### config.mk
export PLATFORM = asap7
export DESIGN_NAME = usr_frame_rx
export DESIGN_NICKNAME = d
export VERILOG_FILES = /design/src/rtl/usr_frame_rx.sv
export SDC_FILE = /design/constraint.sdc
export NUM_CORES = 1
export LEC_CHECK = 0
export ABC_AREA = 1
export BUFFER_PORTS_ARGS = -buffer_cell BUFx4_ASAP7_75t_R
export CAP_MARGIN = 5
export CORE_ASPECT_RATIO = 1.1
export CORE_MARGIN = 1
export CORE_UTILIZATION = 61
export CORNER = BC
export DETAILED_ROUTE_END_ITERATION = 10
export GPL_TIMING_DRIVEN = 0
export PLACE_DENSITY = 0.88
export RECOVER_POWER = 50
export SLEW_MARGIN = 15
export SYNTH_ARGS = -nofsm -noshare
export SYNTH_HDL_FRONTEND = slang
export SYNTH_SLANG_ARGS = --single-unit
### constraint.sdc
# times in ps, capacitances in fF
create_clock -name clk -period 340 [get_ports clk]
set_input_delay 17 -clock clk [delete_from_list [all_inputs] [get_ports clk]]
set_output_delay 17 -clock clk [all_outputs]
set_load 0.5 [all_outputs]
### src/rtl/usr_frame_rx.sv
// usr_frame_rx: frames the usr serial stream (start/data/parity/stop) into words on a valid/ready port
module usr_frame_rx #(
    parameter int DATA_W     = 4,
    parameter int PARITY_EN  = 1,
    parameter int PARITY_ODD = 0
) (
    input  logic              clk,
    input  logic              reset,
    input  logic              bit_in,
    input  logic              bit_en,
    input  logic              lsb_first,
    output logic [DATA_W-1:0] data_out,
    output logic              data_valid,
    input  logic              data_ready,
    output logic              parity_err,
    output logic              frame_err,
    output logic              overrun,
    output logic              busy
);
    typedef enum logic [1:0] {IDLE, DATA, PARITY, STOP} state_t;
    localparam int CW = DATA_W > 1 ? $clog2(DATA_W) : 1;
    state_t            state, nxt;
    logic [CW-1:0]     cnt, idx;
    logic [DATA_W-1:0] sh;
    logic              lsb, pend, last, stop_ev, good, load;
    assign last    = cnt == CW'(DATA_W - 1);
    assign idx     = lsb ? cnt : CW'(DATA_W - 1) - cnt;
    assign stop_ev = bit_en & (state == STOP);
    assign good    = stop_ev & bit_in;
    // a good word may land in the holding register while it is being drained
    assign load    = good & (~data_valid | data_ready);
    always_ff @(posedge clk or negedge reset) begin
        if (!reset) state <= IDLE;
        else        state <= nxt;
    end
    always_comb begin
        nxt = state;
        if (bit_en) begin
            case (state)
                IDLE:    nxt = bit_in ? IDLE : DATA;
                DATA:    nxt = last ? (PARITY_EN != 0 ? PARITY : STOP) : DATA;
                PARITY:  nxt = STOP;
                default: nxt = IDLE;
            endcase
        end
    end
    always_comb begin
        busy = state != IDLE;
    end
    always_ff @(posedge clk or negedge reset) begin
        if (!reset) begin
            cnt        <= '0;
            sh         <= '0;
            lsb        <= 1'b0;
            pend       <= 1'b0;
            data_out   <= '0;
            data_valid <= 1'b0;
            parity_err <= 1'b0;
            frame_err  <= 1'b0;
            overrun    <= 1'b0;
        end else begin
            frame_err  <= stop_ev & ~bit_in;
            overrun    <= good & data_valid & ~data_ready;
            data_valid <= load | (data_valid & ~data_ready);
            if (bit_en && state == IDLE && !bit_in) begin
                lsb  <= lsb_first;
                cnt  <= '0;
                pend <= 1'b0;
            end
            if (bit_en && state == DATA) begin
                sh[idx] <= bit_in;
                cnt     <= cnt + 1'b1;
            end
            if (bit_en && state == PARITY) pend <= ^sh ^ bit_in ^ 1'(PARITY_ODD);
            if (load) begin
                data_out   <= sh;
                parity_err <= pend;
            end else if (data_valid && data_ready) begin
                parity_err <= 1'b0;
            end
        end
    end
endmodule

[Word level (Yosys, flattened, before mapping)]
Index checks and enable logic that the tools add are counted.
Word-level totals
  flip-flop bits (word level): 18
  input bits: 6
  output and inout bits: 9
  word-level logic and storage cells: 57
Operators by class
  add/subtract/negate cells: 2
  order comparisons: 2
  equal/unequal tests: 4
  multiplexer cells: 13
  bitwise logic cells: 13
  reduce and logical (&&, ||, !) cells: 13
Operator list (count)
  2-bit two-way mux: 4
  2-bit nonzero test: 4
  1-bit bitwise AND: 7
  2-bit == test, second input constant: 3
  1-bit logical AND: 6
  1-bit two-way mux: 6
  2-bit one-hot mux with 3 select lines: 1
  4-bit bitwise mux: 1
  4-bit parity: 1
  2-bit by 3-bit < comparator with 1-bit output, second input constant: 1
  1-bit NOT: 3
  2-bit by 1-bit adder with 2-bit output, second input constant: 1
  1-bit demux with 2-bit select: 1
  2-bit by 1-bit == test with 1-bit output, second input constant: 1
  2-bit by 1-bit greater-or-equal comparator with 1-bit output, second input constant: 1
  2-bit logical NOT: 1
  1-bit OR: 2
  2-bit subtractor, first input constant: 1
  1-bit logical NOT: 1
  1-bit bitwise XOR: 1

[Logic depth before layout (Yosys ltp)]
Gate-level depths: netlist of the first run.
  depth in word-level cells: 7
  depth in mapped cells: 8
  depth with buffers taken out: 7

[Least setup slack after synthesis of the first run]
No wires, ideal clock.
  path type: register to register
  start point: register state[1]
  end point: register sh[3]
  library setup time: 15.2 ps
  arrival time: 134.8 ps
  slack: 190.0 ps
  cell stages (with the launch flop): 8
  clock period less this slack: 150.0 ps
  path through: DFFASRHQNx1 NAND2x2 NOR2x2 INVx2 NOR2x2 NAND2x1 NAND2x1 OAI21x1
Between the ends
  cells in the longest elaborated chain, start to end: 2
Ends and longest elaborated chain
  start, declared: line 22  | state_t state, nxt;
  start signal, assigned: line 34  | else state <= nxt;
  2-bit by 1-bit == test with 1-bit output: line 70  | if (bit_en && state == DATA) begin
  1-bit logical AND: line 70
  end signal, assigned by index: line 71  | sh[idx] <= bit_in;
  end, declared: line 24  | logic [DATA_W-1:0] sh;
Every way passes these cells.
A chain may end at the register's enable or synchronous reset.

[Worst setup path in the final report of the first run]
Same ends and word-level chain as after synthesis.

==> impl_metrics.tcl, run 1 <==
set metrics [dict create \
    outcome "finished, final reports clean" \
    final-seq-area_um2 6.82 \
    min_path_cells 3 \
    yosys_warnings 1 \
    placedInstanceArea_um2 17.9 \
    power_density_nw_per_um2 21500 \
    antenna-diode-count 0 \
    wire_per_inst_um 1.22 \
    asyncSetResetFlopFracSynth 1.00 \
    clock_buffer_depth 2 \
    whs_endpoint "frame_err" \
    final-instance-count-excl-fill 175 \
    cp_required_ps 359 \
    cp_max_fo 5 \
    port_buf_inserts 13 \
    post-route-cell-area_um2 18.4 \
    num_vias 940 \
    placeableCoreArea_um2 22.6 \
    drt_iter0_markers 32 \
    leading_cell_types_in_the_layout_fill_and_taps_excluded "INVx1_ASAP7_75t_R, DFFASRHQNx1_ASAP7_75t_R, TIEHIx1_ASAP7_75t_R, BUFx4_ASAP7_75t_R, NAND2x1_ASAP7_75t_R" \
    cellLeakagePower_nw 8.70 \
    irDropWorstVdd_mv 7.13 \
    syn_inst 102 \
    final_min_period_over_clock_period 0.494 \
    synth-simple-area-share 0.161 \
    clk_skew_ps 2.52 \
    dp.final_hpwl_um 164 \
    final.hold.worst_slack_ps 8.88 \
    route.detailed.drc 0 \
    largest_family_of_logic_cells_by_synthesized_area "compound AO/OA/AOI/OAI gates" \
    grt_util_all_layers 0.0630 \
    start_kind "register" \
    totalNegativeSetupSlack_ps 0 \
    cp_data_arrival_time_ps 187 \
    design_power_total_uw 397 \
    ys_dominant_reg_cell "DFFASRHQNx1_ASAP7_75t_R" \
    final-hold-violation-count 0 \
    insertion_delay_ps 32 \
    max_clock_freq_ghz 5.96 \
    fin_crit_ps 168 \
    clockRootBuffer "BUFx2_ASAP7_75t_R" \
    drive_gt1_frac 0.309 \
    min-delay-path-class "input pin to register" \
    tightest_slew_ps 60.9 \
    maxCapViolations 0 \
    tritoncts_clock_tree "done" \
    synthXorXnorAreaFrac 0.0758 \
    die_area_um2 48.0 \
    floorplan.io_pins 15 \
    syn_to_final_growth_pct 24.4 \
    maxSlewViolCount 0 \
    r2r_start "state[1]" \
    routed_wirelength_um 214 \
    netlist-cell-type-count 23 \
    min-delay-start "bit_en" \
    post_drt_via_cell_ratio 5.37 \
    timing.setup.critical_path_class "register to register" \
    r2r_slack_ps 172 \
    fillCellCount 109 \
    finalSetupViolCount 0 \
    yosys_register_bits 18 \
    dr.pass1.iters 2 \
    global_route_wire_length_before_repair_um 381 \
    number_of_buffers_inserted_during_clock_tree_synthesis 3 \
    adder_and_majority_gate_portion_of_the_synthesized_area 0 \
    clock_pin_slew_of_the_registers_on_the_worst_case_setup_and_hold_paths_ps 21 \
    multi_input_comb_area_um2 6.59 \
    die-height_um 7.17 \
    die_width_um 6.70 \
    grt.overflow.total 0 \
    postRouteAntennaNets 0 \
    cts_max_level 1 \
    r2r-end "sh[3]" \
    gp_routability_congestion 0.485 \
    timing.critical_path.to_type "register" \
    floorplan.initialDensity 0.656 \
    dpl.cell_count 168 \
    grt_pass1_vias 932 \
    final_nets 147 \
    resized_gates_after_cts 0 \
    grt_max_degree 19 \
    ff2ff_path_depth 7 \
    rows 18 \
    cts.sink_count 18 \
    synthesized_area_fraction_occupied_by_ao_oa_aoi_and_oai_cells 0.208 \
    grt_setup_unrepaired "false" \
    yosysSeqAreaShare 0.461 \
    post_synth_instance_area_um2 14.8 \
    relSlewSlack 0.810 \
    avgSynthCellArea_um2 0.145 \
]
## power by group
part | leakage [nW] | switching (mW) | total [mW] | internal [mW]
logic | 6.58 | 0.101 | 0.213 | 0.112
clock network | 0.130 | 0.0229 | 0.0350 | 0.0121
registers | 1.99 | 0.0331 | 0.149 | 0.115
## critical path, cell delays in order (launching register included)
cell and delay, ps:
DFFASRHQNx1_ASAP7_75t_R 61, NAND2x2_ASAP7_75t_R 20, NOR2x2_ASAP7_75t_R 12, INVx1_ASAP7_75t_R 19, NOR2x2_ASAP7_75t_R 11, NAND2x1_ASAP7_75t_R 13
NAND2x1_ASAP7_75t_R 10, OAI21x1_ASAP7_75t_R 6
## how the worst max path moves through the flow
stage | endpoint | start | slack [ps]
2_1_floorplan | sh[3] | state[1] | 190
3_3_place_gp | sh[3] | state[1] | 185
3_5_place_dp | sh[3] | state[1] | 184
4_1_cts | sh[3] | state[1] | 180
5_1_grt | sh[1] | state[1] | 168
6_report | sh[3] | state[1] | 172
## logic make-up (layout without fill, tap and decap cells)
group,Yosys count,in the layout
compound gates,28,28
flops,18,18
simple gates,24,24
xor+xnor,7,7
other cells,1,18
buf+inv,24,44
## cells in the mapped netlist, types with 2 or more instances
master,instances,share of area
OAI21x1_ASAP7_75t_R,7,0.055
NAND2x1_ASAP7_75t_R,12,0.071
XOR2x2_ASAP7_75t_R,6,0.065
AND3x1_ASAP7_75t_R,2,0.012
AND2x2_ASAP7_75t_R,2,0.012
AO22x1_ASAP7_75t_R,2,0.018
BUFx6f_ASAP7_75t_R,2,0.020
OA21x2_ASAP7_75t_R,3,0.021
AO21x1_ASAP7_75t_R,6,0.035
DFFASRHQNx1_ASAP7_75t_R,18,0.46
NOR2x2_ASAP7_75t_R,2,0.020
INVx1_ASAP7_75t_R,17,0.050
AOI21x1_ASAP7_75t_R,10,0.079
INVx2_ASAP7_75t_R,4,0.016
## layer usage
layer  share of wire  wire length [µm]  GRT usage  vias to the layer above
M2              0.34                72      0.118                      514
M4             0.061                13     0.0191                       12
M3              0.55               118      0.141                       39
M1                 -                 -          -                      375
M7                 0                 0          0                        -
M6                 0                 0          0                        0
M5             0.047                10     0.0280                        0
## sequential cells by signal (all words and copies together) (netlist names)
name / count
cnt: 2
data_out: 4
data_valid: 1
frame_err: 1
lsb: 1
overrun: 1
parity_err: 1
pend: 1
sh: 4
state: 2
## area by class of cell
class	count	area share
Buffer	2	0.0158
Tie cell	18	0.0427
Inverter	22	0.0570
Timing Repair Buffer	17	0.0878
Sequential cell	18	0.370
Clock buffer	3	0.0119
Tap cell	36	0.0570
Multi-Input combinational cell	59	0.358
## stage by stage
stage	setup WS (ps)	util
6_report	172	0.817
2_1_floorplan	190	-
4_1_cts	180	0.814
5_1_grt	168	0.817
3_5_place_dp	184	0.795
3_3_place_gp	185	0.795
## timing repair
item / in CTS / in global routing
hold buffers: 3 / 1
endpoints found under the hold margin: 20 / 1
setup buffers: 0 / 0
Power figures use the tool's default switching activity.
==> run 2, diff against run 1 <==
--- a/config.mk
+++ b/config.mk
@@ -5,16 +5,16 @@
 export SDC_FILE = /design/constraint.sdc
 export NUM_CORES = 1
 export LEC_CHECK = 0
-export ABC_AREA = 1
+export ABC_AREA = 0
 export BUFFER_PORTS_ARGS = -buffer_cell BUFx4_ASAP7_75t_R
 export CAP_MARGIN = 5
 export CORE_ASPECT_RATIO = 1.1
 export CORE_MARGIN = 1
-export CORE_UTILIZATION = 61
+export CORE_UTILIZATION = 52
 export CORNER = BC
 export DETAILED_ROUTE_END_ITERATION = 10
 export GPL_TIMING_DRIVEN = 0
-export PLACE_DENSITY = 0.88
+export PLACE_DENSITY = 0.8
 export RECOVER_POWER = 50
 export SLEW_MARGIN = 15
 export SYNTH_ARGS = -nofsm -noshare
==> constraint.sdc (replaced) <==
# times in ps, capacitances in fF
create_clock -name clk -period 140 [get_ports clk]
set_input_delay 7 -clock clk [delete_from_list [all_inputs] [get_ports clk]]
set_output_delay 7 -clock clk [all_outputs]
set_load 0.5 [all_outputs]
==> run 2 against run 1 <==
The run now ends with setup timing unresolved. Non-clock buffer count grew 18. Final cell count grew 21%. Combinational power grew to 4.1 times the previous value. Largest cell class is now multi-input combinational cells. Setup slack lost 180 ps. Maximum frequency grew 14%. Register-to-register slack lost 180 ps. Total power grew to 3.4 times the previous value.
==> impl_metrics.tcl, run 2 <==
set metrics [dict create \
    insertion_delay_ps 34 \
    adder_and_majority_gate_portion_of_the_synthesized_area 0 \
    power_density_nw_per_um2 59700 \
    gp_routability_congestion 0.476 \
    timing.setup.critical_path_class "register to register" \
    rows 21 \
    clock_buffer_depth 2 \
    maxCapViolations 0 \
    timing.final.ws_setup_ps -6.63 \
    yosys_register_bits 18 \
    number_of_buffers_inserted_during_clock_tree_synthesis 3 \
    route.detailed.drc 0 \
    r2r_start "state[1]" \
    outcome "finished, violations left" \
    largestRegisters "data_out (4), sh (4)" \
    fillCellCount 163 \
    syn_to_final_growth_pct 36.4 \
    dr.pass1.iters 2 \
    synthesized_area_fraction_occupied_by_ao_oa_aoi_and_oai_cells 0.201 \
    floorplan.initialDensity 0.549 \
    grt_setup_unrepaired "true" \
    preCtsSetupSlack_ps -18.0 \
    fin_crit_ps 147 \
    wire_per_inst_um 1.51 \
    totalNegativeSetupSlack_ps -46.7 \
    placedInstanceArea_um2 19.8 \
    seqPwrFrac 0.253 \
    yosys_warnings 1 \
    synthXorXnorAreaFrac 0.0407 \
    synth-simple-area-share 0.233 \
    post-route-cell-area_um2 22.5 \
    cp_data_arrival_time_ps 167 \
    die-height_um 7.90 \
    synth_top_area_share 0.414 \
    global_route_wire_length_before_repair_um 534 \
    cts_max_level 1 \
    die_width_um 7.37 \
    power_frac_clock 0.091 \
    yosys.area.top_type "DFFASRHQNx1_ASAP7_75t_R" \
    post_drt_via_cell_ratio 6.05 \
    synthMostInstantiatedCell "DFFASRHQNx1_ASAP7_75t_R" \
    postRouteAntennaNets 0 \
    die_area_um2 58.2 \
    finalSetupViolCount 10 \
    final-hold-violation-count 0 \
    clk_skew_ps 3.37 \
    grt_max_degree 19 \
    ys_dominant_reg_cell "DFFASRHQNx1_ASAP7_75t_R" \
    maxSlewViolCount 0 \
    port_buf_inserts 13 \
    cp_max_fo 6 \
    max_clock_freq_ghz 6.82 \
    drt_iter0_markers 12 \
    cellLeakagePower_nw 12.3 \
    final_min_period_over_clock_period 1.05 \
    grt_util_all_layers 0.0732 \
    timing.critical_path.to_type "register" \
    asyncSetResetFlopFracSynth 1.00 \
    final_nets 177 \
    ys_top_cells_by_count "DFFASRHQNx1_ASAP7_75t_R, INVx1_ASAP7_75t_R, NAND2x1_ASAP7_75t_R" \
    synthTopCellsByArea "DFFASRHQNx1_ASAP7_75t_R, AO32x1_ASAP7_75t_R, OA21x2_ASAP7_75t_R, NAND2x1_ASAP7_75t_R, INVx1_ASAP7_75t_R" \
    r2r_slack_ps -7 \
    final-seq-area_um2 6.82 \
    cts.sink_count 18 \
    tritoncts_clock_tree "done" \
    cp_required_ps 161 \
    clock_pin_slew_of_the_registers_on_the_worst_case_setup_and_hold_paths_ps 24 \
    final.hold.worst_slack_ps 4.08 \
    r2r-end "data_out[1]" \
    drive_gt1_frac 0.429 \
    clockRootBuffer "BUFx2_ASAP7_75t_R" \
    netlist-cell-type-count 33 \
    start_kind "register" \
    grt.overflow.total 0 \
    placeableCoreArea_um2 30.0 \
    relSlewSlack 0.816 \
    design_power_total_mw 1.34 \
    avgSynthCellArea_um2 0.140 \
    routed_wirelength_um 321 \
    final-instance-count-excl-fill 212 \
    share_comb_of_total_power 0.656 \
    postLayoutCoreUtil 0.749 \
    tightest_slew_ps 58.9 \
    internal_power_consumption_uw 837 \
    dpl.cell_count 190 \
    ff2ff_path_depth 5 \
    leading_cell_types_in_the_layout_fill_and_taps_excluded "DFFASRHQNx1_ASAP7_75t_R, TIEHIx1_ASAP7_75t_R, INVx1_ASAP7_75t_R, BUFx4_ASAP7_75t_R, BUFx6f_ASAP7_75t_R" \
    num_vias 1283 \
    post_synth_instance_area_um2 16.5 \
    grt_pass1_vias 1189 \
    syn_inst 118 \
    irDropWorstVdd_mv 27.8 \
    p_sw_uw 505 \
    proportion_of_total_power_due_to_net_switching 0.376 \
    multi_input_comb_area_um2 8.22 \
    dp.final_hpwl_um 206 \
    floorplan.io_pins 15 \
    yosysSeqAreaShare 0.414 \
    largest_family_of_logic_cells_by_synthesized_area "simple AND/OR/NAND/NOR gates" \
    failed_checks "setup timing" \
    antenna-diode-count 0 \
    min-delay-path-class "input pin to async pin" \
]
-- run 2: cell count changes in the layout (fill, tap and decap cells not counted), sizes merged, moves of 4 or more --
cell	previous run	this run
BUF	22	41
AOI21	10	2
AO32	0	7
OAI21	7	1
XOR2	6	0
OA21	3	8
AND4	2	6
-- run 2: how the worst max path moves through the flow --
stage                from     endpoint  slack, ps  cells past startpoint
3_5_place_dp     state[1]   parity_err        -18                      5
6_report         state[1]  data_out[1]         -7                      5
3_3_place_gp     state[1]   parity_err        -17                      5
4_1_cts        data_valid  data_out[1]         -4                      4
5_1_grt          state[0]  data_out[1]         -9                      5
2_1_floorplan    state[1]   parity_err        -12                      5
-- run 2: cell type report --
class / count / share of cell area
Buffer: 7 / 0.0396
Sequential cell: 18 / 0.304
Tap cell: 42 / 0.0545
Multi-Input combinational cell: 72 / 0.366
Clock buffer: 4 / 0.0175
Inverter: 21 / 0.0493
Timing Repair Buffer: 30 / 0.134
Tie cell: 18 / 0.0350
-- run 2: routing by layer --
layer	up-vias	track usage	routed length [µm]
M7	-	0	0
M6	0	0	0
M5	0	0.0226	9
M4	16	0.0157	34
M3	88	0.158	171
M2	690	0.158	105
M1	489	-	-
-- run 2: critical path, stage by stage (launching register included) --
cell	delay (ps)
DFFASRHQNx1_ASAP7_75t_R	45
BUFx6f_ASAP7_75t_R	19
INVx6_ASAP7_75t_R	8
AND5x2_ASAP7_75t_R	31
BUFx6f_ASAP7_75t_R	14
OA21x2_ASAP7_75t_R	15
-- run 2: logic make-up (layout without fill, tap and decap cells) --
kind of cell,after synthesis,count (layout)
buffers and inverters,28,62
AND/OR/NAND/NOR,37,38
other,1,18
flip-flops,18,18
XOR/XNOR,4,4
AO/OA/AOI/OAI,30,30
-- run 2: repair_timing --
action	4_1_cts	5_1_grt
setup buffers	9	4
hold buffers	4	0
hold endpoints to repair	21	0
cloned	1	0
setup endpoints to repair	10	11
pin swaps	11	10
gates resized for setup	9	3
-- run 2: power groups by stage --
stage | Sequential [mW] | Combinational, mW | Clock [mW]
final | 0.339 | 0.880 | 0.122
after global routing | 0.344 | 0.910 | 0.129
after detailed placement | 0.347 | 0.713 | 0
after global placement | 0.346 | 0.707 | 0
after floorplan | 0.342 | 0.592 | 0
after CTS | 0.339 | 0.825 | 0.124
==> run 3, diff against run 2 <==
--- a/config.mk
+++ b/config.mk
@@ -8,14 +8,17 @@
 export ABC_AREA = 0
 export BUFFER_PORTS_ARGS = -buffer_cell BUFx4_ASAP7_75t_R
 export CAP_MARGIN = 5
+export CELL_PAD_IN_SITES_DETAIL_PLACEMENT = 1
+export CELL_PAD_IN_SITES_GLOBAL_PLACEMENT = 1
 export CORE_ASPECT_RATIO = 1.1
 export CORE_MARGIN = 1
-export CORE_UTILIZATION = 52
+export CORE_UTILIZATION = 42
 export CORNER = BC
 export DETAILED_ROUTE_END_ITERATION = 10
 export GPL_TIMING_DRIVEN = 0
 export PLACE_DENSITY = 0.8
 export RECOVER_POWER = 50
+export SKIP_CTS_REPAIR_TIMING = 1
 export SLEW_MARGIN = 15
 export SYNTH_ARGS = -nofsm -noshare
 export SYNTH_HDL_FRONTEND = slang
==> run 3 against run 2 <==
The run still ends with setup timing unresolved. Final cell count down 2.4%. First-iteration DRC count is 83% higher. Clock skew down 1.2 ps. Hold slack improved by 2.6 ps. Sequential share of layout area rose by 2.2 points. Setup slack got worse by 4.5 ps. Core utilization shrank 20 points. Register-to-register slack got worse by 4 ps. Sequential power grew 1%. Total power decreased by 12%.
==> impl_metrics.tcl, run 3 (synthesized netlist as in run 2, its figures left out) <==
set metrics [dict create \
    outcome "finished, violations left" \
    failed_checks "setup timing" \
    largestRegisters "data_out (4), sh (4)" \
    maxSlewViolCount 0 \
    timing.setup.critical_path_class "register to register" \
    placedInstanceArea_um2 20.0 \
    dp.final_hpwl_um 230 \
    internal_power_consumption_uw 715 \
    gp_routability_congestion 0.507 \
    clk_skew_ps 2.17 \
    die-height_um 8.57 \
    cts.sink_count 18 \
    post-route-cell-area_um2 21.0 \
    floorplan.io_pins 15 \
    tritoncts_clock_tree "done" \
    fin_crit_ps 151 \
    tightest_slew_ps 59.3 \
    clock_pin_slew_of_the_registers_on_the_worst_case_setup_and_hold_paths_ps 21 \
    irDropWorstVdd_mv 8.87 \
    cp_required_ps 160 \
    global_route_wire_length_before_repair_um 506 \
    port_buf_inserts 13 \
    grt_pass1_vias 1138 \
    placeableCoreArea_um2 38.5 \
    share_comb_of_total_power 0.635 \
    final-hold-violation-count 0 \
    power_frac_clock 0.073 \
    power_density_nw_per_um2 56200 \
    die_area_um2 68.3 \
    cp_data_arrival_time_ps 171 \
    grt_max_degree 19 \
    grt_util_all_layers 0.0579 \
    seqPwrFrac 0.292 \
    die_width_um 7.97 \
    start_kind "register" \
    post_drt_via_cell_ratio 5.76 \
    finalSetupViolCount 10 \
    syn_to_final_growth_pct 27.3 \
    floorplan.initialDensity 0.428 \
    clock_buffer_depth 2 \
    max_clock_freq_ghz 6.62 \
    drive_gt1_frac 0.377 \
    number_of_buffers_inserted_during_clock_tree_synthesis 3 \
    design_power_total_mw 1.18 \
    insertion_delay_ps 32 \
    timing.final.ws_setup_ps -11.1 \
    final_min_period_over_clock_period 1.08 \
    relSlewSlack 0.815 \
    grt.overflow.total 0 \
    grt_setup_unrepaired "true" \
    antenna-diode-count 0 \
    p_sw_uw 463 \
    proportion_of_total_power_due_to_net_switching 0.393 \
    dr.pass1.iters 2 \
    drt_iter0_markers 22 \
    clockRootBuffer "BUFx2_ASAP7_75t_R" \
    min-delay-path-class "input pin to async pin" \
    num_vias 1193 \
    postRouteAntennaNets 0 \
    maxCapViolations 0 \
    timing.critical_path.to_type "register" \
    cts_max_level 1 \
    cellLeakagePower_nw 10.7 \
    routed_wirelength_um 316 \
    leading_cell_types_in_the_layout_fill_and_taps_excluded "DFFASRHQNx1_ASAP7_75t_R, TIEHIx1_ASAP7_75t_R, INVx1_ASAP7_75t_R, BUFx4_ASAP7_75t_R" \
    wire_per_inst_um 1.53 \
    cp_max_fo 8 \
    route.detailed.drc 0 \
    rows 24 \
    final_nets 167 \
]
run 3: cell types whose count changed in the layout (fill, tap and decap cells not counted), sizes merged:
| cell | before | now |
|---|---|---|
| BUF | 41 | 31 |
| AND5 | 2 | 1 |
run 3: final timing paths:
path | start | end | slack (ps) | depth (start not counted)
hold / removal | reset | overrun | 7 | 3
max in group asynchronous | reset | cnt[1] | 120 | 3
setup reg to reg | data_valid | data_out[1] | -11 | 5
hold reg to reg | pend | pend | 48 | 2
min in group clk | bit_en | state[0] | 8 | 4
setup / recovery | data_valid | data_out[1] | -11 | 5
run 3: final cells by class:
type,instances,area [µm²]
fillers,296,17.5
multi-input cells,71,7.81
flip-flops and latches,18,6.82
repair buffers,21,2.01
well taps,48,1.40
inverters,21,1.08
plain buffers,7,0.831
tie cells,18,0.787
clock buffers,3,0.219
run 3: critical path, cell delays in order (launching register included):
cell and delay (ps):
DFFASRHQNx1_ASAP7_75t_R 50, OR2x6_ASAP7_75t_R 24, AND5x2_ASAP7_75t_R 23, BUFx6f_ASAP7_75t_R 15, NAND2x1_ASAP7_75t_R 8, OA21x2_ASAP7_75t_R 17
run 3: layer usage:
layer	routed length, µm	up-vias	share of wire	track usage
M1	-	464	-	-
M2	120	661	0.38	0.132
M3	163	56	0.52	0.116
M4	22	12	0.070	0.0159
M5	10	0	0.032	0.0185
M6	0	0	0	0
M7	0	-	0	0
run 3: stage by stage:
| stage | util | hold WS, ps | setup slack [ps] | cells | setup TNS, ps |
|---|---|---|---|---|---|
| floorplan | - | -9.90 | -12.2 | 135 | -12.2 |
| global placement | 0.519 | 16.3 | -17.7 | 196 | -55.5 |
| detailed placement | 0.519 | 16.4 | -18.9 | 196 | -66.0 |
| CTS | 0.525 | -24.2 | -20.9 | 199 | -96.8 |
| global route | 0.545 | 6.22 | -15.0 | 207 | -111 |
| finish | 0.545 | 6.65 | -11.1 | 207 | -72.7 |
run 3: power groups by stage:
stage | combinational [mW] | sequential, mW | clock, mW
after CTS | 0.722 | 0.342 | 0.0888
final | 0.748 | 0.344 | 0.0864
after global placement | 0.712 | 0.346 | 0
after floorplan | 0.592 | 0.342 | 0
after global routing | 0.781 | 0.349 | 0.0936
after detailed placement | 0.719 | 0.349 | 0
